<file path="src/rtl/dff_pipe.sv">
// WIDTH-bit, STAGES-deep handshaked register pipeline. Empty stages keep filling
// under backpressure, so bubbles compress; flush and async reset clear every stage.
module dff_pipe #(
    parameter int              WIDTH     = 8,
    parameter int              STAGES    = 4,
    parameter logic [WIDTH-1:0] RESET_VAL = '0
) (
    input  logic                         clk,
    input  logic                         rst_n,
    input  logic                         flush,
    input  logic                         in_valid,
    output logic                         in_ready,
    input  logic [WIDTH-1:0]             in_data,
    output logic                         out_valid,
    input  logic                         out_ready,
    output logic [WIDTH-1:0]             out_data,
    output logic [$clog2(STAGES+1)-1:0]  occupancy
);

    localparam int OCC_W = $clog2(STAGES + 1);

    logic [STAGES-1:0] v;
    logic [STAGES-1:0] rdy;
    logic [STAGES-1:0] up_v;
    logic [WIDTH-1:0]  d    [STAGES];
    logic [WIDTH-1:0]  up_d [STAGES];

    // A stage can load when it is empty or everything downstream of it moves.
    // A scalar accumulator keeps the chain free of vector self-dependency.
    always_comb begin
        logic acc;
        acc = out_ready;
        rdy = '0;
        for (int i = STAGES - 1; i >= 0; i--) begin
            acc    = acc | ~v[i];
            rdy[i] = acc;
        end
    end

    assign in_ready = rdy[0] & ~flush;

    always_comb begin
        up_v    = '0;
        up_v[0] = in_valid & in_ready;
        up_d[0] = in_data;
        for (int i = 1; i < STAGES; i++) begin
            up_v[i] = v[i-1];
            up_d[i] = d[i-1];
        end
    end

    always_ff @(posedge clk or negedge rst_n) begin
        if (!rst_n) begin
            v <= '0;
            for (int i = 0; i < STAGES; i++) d[i] <= RESET_VAL;
        end else if (flush) begin
            v <= '0;
            for (int i = 0; i < STAGES; i++) d[i] <= RESET_VAL;
        end else begin
            for (int i = 0; i < STAGES; i++) begin
                if (rdy[i]) begin
                    v[i] <= up_v[i];
                    if (up_v[i]) d[i] <= up_d[i];
                end
            end
        end
    end

    always_comb begin
        logic [OCC_W-1:0] cnt;
        cnt = '0;
        for (int i = 0; i < STAGES; i++) cnt = cnt + OCC_W'(v[i]);
        occupancy = cnt;
    end

    assign out_valid = v[STAGES-1];
    assign out_data  = d[STAGES-1];

endmodule

</file>
<file path="config.mk">
export PLATFORM = asap7
export DESIGN_NAME = dff_pipe
export DESIGN_NICKNAME = d
export VERILOG_FILES = /design/src/rtl/dff_pipe.sv
export SDC_FILE = /design/constraint.sdc
export NUM_CORES = 1
export LEC_CHECK = 0
export BUFFER_PORTS_ARGS = -buffer_cell BUFx2_ASAP7_75t_R
export CAP_MARGIN = 5
export CORE_UTILIZATION = 55
export CORNER = BC
export CTS_CLUSTER_SIZE = 25
export DETAILED_ROUTE_END_ITERATION = 10
export GPL_TIMING_DRIVEN = 0
export PLACE_DENSITY = 0.76
export RECOVER_POWER = 25
export SLEW_MARGIN = 20
export SYNTH_ARGS = -nofsm -noshare
export SYNTH_HDL_FRONTEND = slang
export SYNTH_SLANG_ARGS = --single-unit
</file>
<file path="constraint.sdc">
# times in ps, capacitances in fF
create_clock -name clk -period 212 [get_ports clk]
set_input_delay 10.6 -clock clk [delete_from_list [all_inputs] [get_ports clk]]
set_output_delay 10.6 -clock clk [all_outputs]
set_load 0.5 [all_outputs]
</file>
# Yosys cells after proc, flatten, opt, wreduce, memory -nomap -nowiden
# Cells that the tools add are included.
[op_classes]
addsub = 3
muxes = 14
bitwise = 11
n_reduce_logical = 12
[op_table]
columns = ["op", "count"]
rows = [
  ["$mux W8", 8],
  ["$mux W32", 1],
  ["$reduce_bool A2 Y1", 8],
  ["$reduce_and A2 Y1", 4],
  ["$not A1 Y1", 5],
  ["$mux W1", 4],
  ["$mux W4", 1],
  ["$or A1 B1 Y1", 4],
  ["$add A2 B1 Y3", 1],
  ["$add A3 B1 Y3", 1],
  ["$add A1 B1 Y2", 1],
  ["$and A1 B1 Y1", 2],
]
[word_totals]
register_bits = 36
in_bits = 13
out_inout_bits = 13
elab_cells = 48

# Longest topological paths before layout
# Gate-level depths: netlist (run 1).
[logic_depth]
depth_word = 10
depth_mapped = 6
depth_no_buf = 4

# Worst setup path before layout (run 1)
# No wires, ideal clock.
[synth_path]
path_kind = "flip-flop to output port"
start = "register v[1]"
end = "output port occupancy[1]"
arrival_time_ps = 180.5
required_time_ps = 201.4
slack_ps = 20.9
stages_incl_launch_ff = 6
path_buffers = 1
cell_sequence = "DFFASRHQNx1 BUFx2 INVx1 FAx1 NOR2x1 XNOR2x2"
[synth_between]
elab_chain_cells = 3
[synth_rtl]
columns = ["element", "line", "source"]
rows = [
  ["from (decl)", "22", "logic [STAGES-1:0] v;"],
  ["from (signal, indexed assignment)", "62", "v[i] <= up_v[i];"],
  ["$add A1 B1 Y2", "72", "for (int i = 0; i < STAGES; i++) cnt = cnt + OCC_W'(v[i]);"],
  ["$add A2 B1 Y3", "72", ""],
  ["$add A3 B1 Y3", "72", ""],
  ["to (decl)", "17", "output logic [$clog2(STAGES+1)-1:0] occupancy"],
]
# Every way passes these cells.

# Worst setup path after layout (run 1)
# Same ends and word-level chain as after synthesis.

==> impl_results.md, run 1 <==
- Status: finished with violations
- Failing checks: setup timing
- CP required: 201 ps
- MaxCap Viol Count: 0
- Post-DP HPWL: 309 um
- Commonest non-fill, non-tap cell in the layout: BUFx2
- Yosys reg bits: 36
- DR DRC count: 0
- Final nets: 254
- Avg Cell Area, Syn: 0.171 um2
- PortBufs: 24
- Iteration-0 DRC Markers: 6
- CTS buffer count: 5
- Final setup TNS: -36.1 ps
- Skew final: 3.05 ps
- Die height: 8.93 um
- Final clock period utilization by the worst path: 1.08
- Final setup viols: 3
- # fillers: 234
- Crit path time final: 228 ps
- Inst Count DP: 263
- CP Max Fanout: 2
- Reg-to-reg slack, setup: 25 ps
- Final wirelength: 403 um
- Most frequent cells in the layout: 50 x BUFx2, 36 x DFFASRHQNx1, 36 x TIEHIx1
- Worst slew pin tran: 113 ps
- Worst-case clock buffer depth: 2
- Area Overhead vs Synth: 26.9%
- Fmax: 4.38 GHz
- Gp weighted congestion: 0.498
- Vias after detailed routing: 1646
- Area share of the largest cell type after synthesis: 0.517
- Total power: 0.401 mW
- Worst skew pair latency: 38 ps
- Startpoint Class: flop
- Crit end category: output pin
- Syn Inst Count: 154
- H-Tree Level Count: 2
- Register area: 13.6 um2
- Cell Pwr Density: 12000 nW/um2
- Largest net degree at the start of global routing: 37
- # rows: 25
- Share of post-route cells with drive strength above 1: 0.440
- Capturing point of the worst reg2reg path: d[28]
- Main flop type after synthesis: DFFASRHQNx1
- Worst vdd ir: 4270 uV
- Synth area leaders: DFFASRHQNx1 52%, OAI22x1 8.8%, OA21x2 7.0%, AOI211x1 5.3%, AOI21x1 4.4%
- GRT Residual Overflow: 0
- Max-slew violation count: 0
- Die Width: 8.93 um
- Count of cell types in the netlist: 25
- Clk pin slew, worst setup/hold paths: 23 ps
- Core ar.: 46.3 um2
- TritonCTS clock tree: built
- R2R depth: 6
- CTS Sinks: 36
- CTS root buf: BUFx2
- Slew headroom: 0.646
- Post-synthesis sequential area ratio: 0.517
- Area of the multi-input gates: 10.2 um2
- GRT Overall Usage: 0.0695
- ANT cells: 0
- Post-DR vias/cell: 5.66
- Setup CP Type: reg -> out
- YS warnings: 1
- # IOs: 26
- 1st-pass router iterations: 3
- Beginning of the worst register-to-register path: v[0]
- Leakage power: 15.4 nW
- Initial Util: 0.570
- Async SR Flop Fraction: 1.00
- First-pass GRT wire length: 705 um
- Final antenna-violating net count: 0
- Fin cells: 291
- Util after Layout: 0.724
- Dpl ws: -5.89 ps
- Synth Cell Area: 26.4 um2
- Crit path DAT: 217 ps
- Hold violation count in the final report: 0
- Synth area leader: DFFASRHQNx1
- RSZ-0062 raised after global routing: yes
- Final Worst Setup Slack: -16.1 ps
- Hold Crit Class: in -> async
- Die area: 79.7 um2
- Vias in the first global route: 1626
- WL/cell: 1.38 um
==> cells in the mapped netlist, types with 2 or more instances <==
cell and instances:
DFFASRHQNx1 36, OA21x2 18, OAI22x1 16, INVx1 15
BUFx2 14, AOI21x1 10, AND3x1 8, AOI211x1 8
OR2x2 8, BUFx6f 3, NOR2x1 3, AND2x2 2
==> critical path: stages, from the launching register on <==
cell	delay (ps)
DFFASRHQNx1	46
BUFx3	19
INVx3	7
FAx1	40
BUFx3	22
NOR2x1	8
XNOR2x2	25
BUFx3	12
==> state kept, by name, indices dropped and copies added (netlist names) <==
register  count
v             4
d            24
out_data      8
==> layout make-up <==
type                       instances  share of cell area
multi-input combinational         83               0.305
timing repair buffer              45               0.104
clock buffer                       7              0.0200
inverter                          15              0.0209
sequential                        36               0.407
tap                               50              0.0435
tie                               36              0.0470
clock inverter                     1             0.00218
buffer                            18              0.0500
==> kinds of logic (layout without fill, tap and decap cells) <==
family / after synthesis / count (layout) / synth area share
flops: 36 / 36 / 0.517
other cells: 1 / 36 / 0.00166
compound gates: 53 / 53 / 0.260
buf+inv: 34 / 86 / 0.0944
xor+xnor: 2 / 2 / 0.0121
simple gates: 27 / 27 / 0.108
fa+ha+maj: 1 / 1 / 0.00773
==> power by group <==
group | switching [mW] | internal [mW] | leakage (nW) | total [mW]
logic | 0.0413 | 0.0351 | 11.2 | 0.0763
registers | 0.00720 | 0.162 | 3.70 | 0.169
clock network | 0.0833 | 0.0720 | 0.538 | 0.155
==> layer usage <==
| layer | global-route usage | up-vias | routed length [um] |
|---|---|---|---|
| M1 | - | 654 | - |
| M2 | 0.128 | 914 | 135 |
| M3 | 0.155 | 66 | 223 |
| M4 | 0.0325 | 12 | 36 |
| M5 | 0.0214 | 0 | 8 |
| M6 | 0 | 0 | 0 |
| M7 | 0 | - | 0 |
==> what timing repair did <==
item,CTS,global route
resized for setup,6,2
cloned,0,0
endpoints found under the setup margin,4,4
hold buffers,9,1
pin swaps,3,3
hold endpoints to repair,44,1
setup buffers,8,4
==> worst max path at each step <==
stage	start	end	slack, ps
floorplan	v[1]	occupancy[1]	21
global placement	v[1]	occupancy[1]	1
detailed placement	v[1]	occupancy[1]	-6
CTS	v[1]	occupancy[1]	-9
global route	v[1]	occupancy[1]	-22
finish	v[1]	occupancy[1]	-16
==> per-stage QoR <==
step | cell area (um2) | hold slack (ps)
final | 33.5 | 0.802
after detailed placement | 31.1 | 33.5
after global routing | 33.5 | 1.49
after floorplan | 27.9 | -6.30
after global placement | 31.1 | 32.6
after CTS | 33.3 | 0.233
Note: power is estimated with default switching activity, not from simulation.
==> run 2, diff against run 1 <==
--- a/config.mk
+++ b/config.mk
@@ -18,3 +18,4 @@
 export SYNTH_ARGS = -nofsm -noshare
 export SYNTH_HDL_FRONTEND = slang
 export SYNTH_SLANG_ARGS = --single-unit
+export TNS_END_PERCENT = 5
==> run 2 against run 1 <==
Global-route usage about the same. Largest power group unchanged. Non-clock buffer count is 1 lower. Cell count shrank 0.34%. Largest cell class unchanged. Critical endpoint unchanged. Clock skew hardly changed. The run still ends with setup timing unresolved.
==> impl_results.md, run 2 (same netlist as run 1, synthesis figures left out) <==
- Commonest non-fill, non-tap cell in the layout: BUFx2
- # fillers: 233
- Most frequent cells in the layout: 50 x BUFx2, 36 x DFFASRHQNx1, 36 x TIEHIx1
- Cell Pwr Density: 11900 nW/um2
- Leakage power: 15.6 nW
- Die Width: 8.93 um
- Worst skew pair latency: 38 ps
- Post-route cell area: 33.6 um2
- Crit path DAT: 217 ps
- H-Tree Level Count: 2
- Reg-to-reg slack, setup: 31 ps
- Number of flip-flops in the largest register: 24
- Top Layer Used: M5
- MaxCap Viol Count: 0
- Final nets: 253
- Core ar.: 46.3 um2
- Beginning of the worst register-to-register path: v[3]
- 1st-pass router iterations: 3
- Area after DPL: 31.1 um2
- Worst slew pin tran: 113 ps
- Final setup TNS: -37.3 ps
- Post-DR vias/cell: 5.64
- Area of the multi-input gates: 10.3 um2
- Post-DP HPWL: 309 um
- Clk network pwr share: 0.388
- CP required: 201 ps
- DR WL M4: 32 um
- Total power: 0.401 mW
- Pint: 0.269 mW
- CTS root buf: BUFx2
- Dpl ws: -5.89 ps
- Area Overhead vs Synth: 27.1%
- Worst vdd ir: 4350 uV
- WL/cell: 1.38 um
- Crit path time final: 228 ps
- Failing checks: setup timing
- PortBufs: 24
- Sw power: 0.132 mW
- Max-slew violation count: 0
- Final antenna-violating net count: 0
- Final setup viols: 4
- Final clock period utilization by the worst path: 1.07
- Vias after detailed routing: 1635
- Status: finished with violations
- R2R depth: 6
- ANT cells: 0
- Final wirelength: 399 um
- Net Sw Frac: 0.329
- Initial Util: 0.570
- Share of post-route cells with drive strength above 1: 0.438
- Hold violation count in the final report: 0
- GRT Overall Usage: 0.0692
- TritonCTS clock tree: built
- Worst-case clock buffer depth: 2
- Skew final: 3.03 ps
- Top reg by flops: d
- Iteration-0 DRC Markers: 5
- Hold Crit Class: in -> async
- CTS Sinks: 36
- Slew headroom: 0.647
- DRT M2 WL: 137 um
- Vias in the first global route: 1615
- Combinational power share: 0.190
- Largest net degree at the start of global routing: 37
- Register area: 13.6 um2
- Setup CP Type: reg -> out
- WHS: 1.78 ps
- M3 Routed Length: 220 um
- Crit end category: output pin
- RSZ-0062 raised after global routing: yes
- Startpoint Class: flop
- Fmax: 4.39 GHz
- CTS buffer count: 5
- # IOs: 26
- Gp weighted congestion: 0.498
- Capturing point of the worst reg2reg path: d[28]
- Sequential power share: 0.422
- Final Worst Setup Slack: -15.6 ps
- Clk pin slew, worst setup/hold paths: 23 ps
- First-pass GRT wire length: 701 um
- # rows: 25
- CP Max Fanout: 2
- GRT Residual Overflow: 0
- DR DRC count: 0
- Die area: 79.7 um2
- Die height: 8.93 um
-- run 2: routing by layer --
metal,vias to the layer above,GRT usage
M3,61,0.155
M7,-,0
M1,652,-
M6,0,0
M2,910,0.128
M4,12,0.0325
M5,0,0.0214
-- run 2: what timing repair did --
item	in CTS	in global routing
setup buffers	6	3
hold buffers	9	1
endpoints found under the hold margin	44	1
setup endpoints to repair	4	4
pin swaps	4	3
gates resized for setup	8	0
-- run 2: worst max path at each step --
stage | slack (ps) | depth (start not counted) | start | end
2_1_floorplan | 21 | 5 | v[1] | occupancy[1]
3_3_place_gp | 1 | 6 | v[1] | occupancy[1]
3_5_place_dp | -6 | 6 | v[1] | occupancy[1]
4_1_cts | -9 | 7 | v[1] | occupancy[1]
5_1_grt | -23 | 7 | v[1] | occupancy[1]
6_report | -16 | 7 | v[1] | occupancy[1]
-- run 2: layout make-up --
class	count	area share
flip-flops and latches	36	0.407
multi-input cells	83	0.306
repair buffers	43	0.0986
plain buffers	19	0.0552
tie cells	36	0.0469
well taps	50	0.0434
inverters	15	0.0209
clock buffers	7	0.0200
clock inverters	1	0.00217
-- run 2: power by group through the flow --
stage	clock network, mW	logic (mW)	registers, mW
2_1_floorplan	0	0.0488	0.174
3_3_place_gp	0	0.0633	0.175
3_5_place_dp	0	0.0645	0.175
4_1_cts	0.157	0.0741	0.169
5_1_grt	0.166	0.0797	0.170
6_report	0.155	0.0763	0.169
-- run 2: critical path: stages, from the launching register on --
cell	delay [ps]
DFFASRHQNx1	46
BUFx3	18
INVx3	7
FAx1	40
BUFx3	22
NOR2x1	8
XNOR2x2	25
BUFx3	12
-- run 2: metrics by stage --
| stage | std cells | utilization |
|---|---|---|
| finish | 290 | 0.725 |
| global route | 290 | 0.725 |
| CTS | 286 | 0.718 |
| detailed placement | 263 | 0.673 |
| global placement | 263 | 0.673 |
| floorplan | 189 | - |
==> run 3, diff against run 2 <==
--- a/config.mk
+++ b/config.mk
@@ -7,12 +7,12 @@
 export LEC_CHECK = 0
 export BUFFER_PORTS_ARGS = -buffer_cell BUFx2_ASAP7_75t_R
 export CAP_MARGIN = 5
-export CORE_UTILIZATION = 55
+export CORE_UTILIZATION = 52
 export CORNER = BC
 export CTS_CLUSTER_SIZE = 25
 export DETAILED_ROUTE_END_ITERATION = 10
 export GPL_TIMING_DRIVEN = 0
-export PLACE_DENSITY = 0.76
+export PLACE_DENSITY = 0.75
 export RECOVER_POWER = 25
 export SLEW_MARGIN = 20
 export SYNTH_ARGS = -nofsm -noshare
==> constraint.sdc (replaced) <==
# times in ps, capacitances in fF
create_clock -name clk -period 190 [get_ports clk]
set_input_delay 9.5 -clock clk [delete_from_list [all_inputs] [get_ports clk]]
set_output_delay 9.5 -clock clk [all_outputs]
set_load 0.5 [all_outputs]
==> run 3 against run 2 <==
Total power increased by 10%. Final area increased by 0.13%. The run ends with hold timing, setup timing unresolved. Flip-flop and latch count unchanged. Cell count increased by 0.34%. Sequential share of layout area decreased by 0.053 points. Combinational power increased by 10%. Register-to-register slack got worse by 21 ps. Largest cell class unchanged.
==> impl_results.md, run 3 (same netlist as run 1, synthesis figures left out) <==
- M3 Routed Length: 225 um
- Share of post-route cells with drive strength above 1: 0.435
- Post-route cell area: 33.6 um2
- TritonCTS clock tree: built
- CTS root buf: BUFx2
- Fin cells: 291
- DR DRC count: 0
- Vias after detailed routing: 1630
- Final clock period utilization by the worst path: 1.12
- Hold Crit Class: in -> async
- Area Overhead vs Synth: 27.3%
- Final antenna-violating net count: 0
- Die area: 83.3 um2
- Critical path, cell by cell: BUFx3, INVx3, FAx1, BUFx3, NOR2x1, XNOR2x2, BUFx3
- # rows: 26
- Final wirelength: 402 um
- Status: finished with violations
- Leakage power: 15.6 nW
- CP Max Fanout: 3
- Util after Layout: 0.677
- Crit-path leading delay family: buffers and inverters
- Bufs and invs on worst path: 4
- Hold violation count in the final report: 1
- First-pass GRT wire length: 711 um
- Crit-path slowest cell: DFFASRHQNx1
- Vias in the first global route: 1674
- RSZ-0062 raised after global routing: yes
- Post-DP HPWL: 313 um
- Worst-case clock buffer depth: 2
- CP required: 181 ps
- Setup CP Type: reg -> out
- Final setup viols: 4
- Clk pin slew, worst setup/hold paths: 22 ps
- Top reg by flops: d
- GRT Overall Usage: 0.0642
- Final Worst Setup Slack: -22.1 ps
- Commonest non-fill, non-tap cell in the layout: BUFx2
- H-Tree Level Count: 2
- DR WL M4: 26 um
- Iteration-0 DRC Markers: 15
- Crit end category: output pin
- Final nets: 253
- Failing checks: hold timing, setup timing
- Gp weighted congestion: 0.495
- ANT cells: 0
- Crit path time final: 212 ps
- CP max stage delay: 45 ps
- WL/cell: 1.38 um
- Area after DPL: 31.2 um2
- Worst skew pair latency: 37 ps
- Cell Pwr Density: 13100 nW/um2
- Die height: 9.13 um
- Most used cell, CP: BUFx3
- WHS: -2.13 ps
- Skew final: 2.44 ps
- DRT M2 WL: 135 um
- CTS buffer count: 5
- # IOs: 26
- Initial Util: 0.532
- Number of flip-flops in the largest register: 24
- Max-slew violation count: 0
- Post-DR vias/cell: 5.60
- Worst vdd ir: 2530 uV
- # fillers: 257
- Fmax: 4.71 GHz
- Largest net degree at the start of global routing: 37
- Die Width: 9.13 um
- GRT Residual Overflow: 0
- Core ar.: 49.7 um2
- Most frequent cells in the layout: 48 x BUFx2, 36 x DFFASRHQNx1, 36 x TIEHIx1
- Worst slew pin tran: 118 ps
- CTS Sinks: 36
- Crit path DAT: 203 ps
- Slew headroom: 0.632
- Startpoint Class: flop
- PortBufs: 24
- MaxCap Viol Count: 0
- Inst Count DP: 265
- 1st-pass router iterations: 2
run 3: worst paths after layout:
check	slack, ps	to	depth (start not counted)	start
max reg2reg	10	d[20]	6	v[3]
min	-2	out_data[7]	2	rst_n
max	-22	occupancy[1]	7	v[1]
min reg2reg	38	d[17]	1	d[25]
max in group asynchronous	164	v[1]	2	rst_n
min in group clk	3	d[30]	3	in_valid
run 3: metrics by stage:
step           hold slack, ps  total power, mW  TNS, ps  setup slack (ps)
2_1_floorplan           -7.40            0.249        0              2.81
3_3_place_gp             32.7            0.266    -38.7             -16.3
3_5_place_dp             32.3            0.267    -54.3             -21.8
4_1_cts                0.0638            0.442    -59.2             -19.2
5_1_grt                0.0502            0.454    -92.9             -29.0
6_report                -2.13            0.441    -66.3             -22.1
run 3: routing by layer:
metal / share of wire / global-route usage / up-vias
M1: - / - / 650
M5: 0.032 / 0.0245 / 0
M4: 0.065 / 0.0268 / 15
M3: 0.56 / 0.139 / 68
M7: 0 / 0 / -
M6: 0 / 0 / 0
M2: 0.34 / 0.123 / 897
run 3: layout make-up:
cell class	count	area [um2]	share of cell area
multi-input combinational	83	10.3	0.306
buffer	19	1.85	0.0551
clock buffer	7	0.714	0.0213
tap	52	1.52	0.0451
tie	36	1.57	0.0469
inverter	15	0.700	0.0208
sequential	36	13.6	0.406
timing repair buffer	43	3.32	0.0989
run 3: repair_timing:
item / CTS / global route
endpoints found under the setup margin: 4 / 4
pin swaps: 5 / 0
setup buffers: 9 / 0
resized for setup: 7 / 1
hold buffers: 9 / 1
endpoints found under the hold margin: 44 / 1
run 3: power breakdown:
part           internal, mW  switching, mW  leakage (nW)
sequential            0.181        0.00802          3.70
clock                0.0826         0.0858         0.522
combinational        0.0383         0.0456          11.4
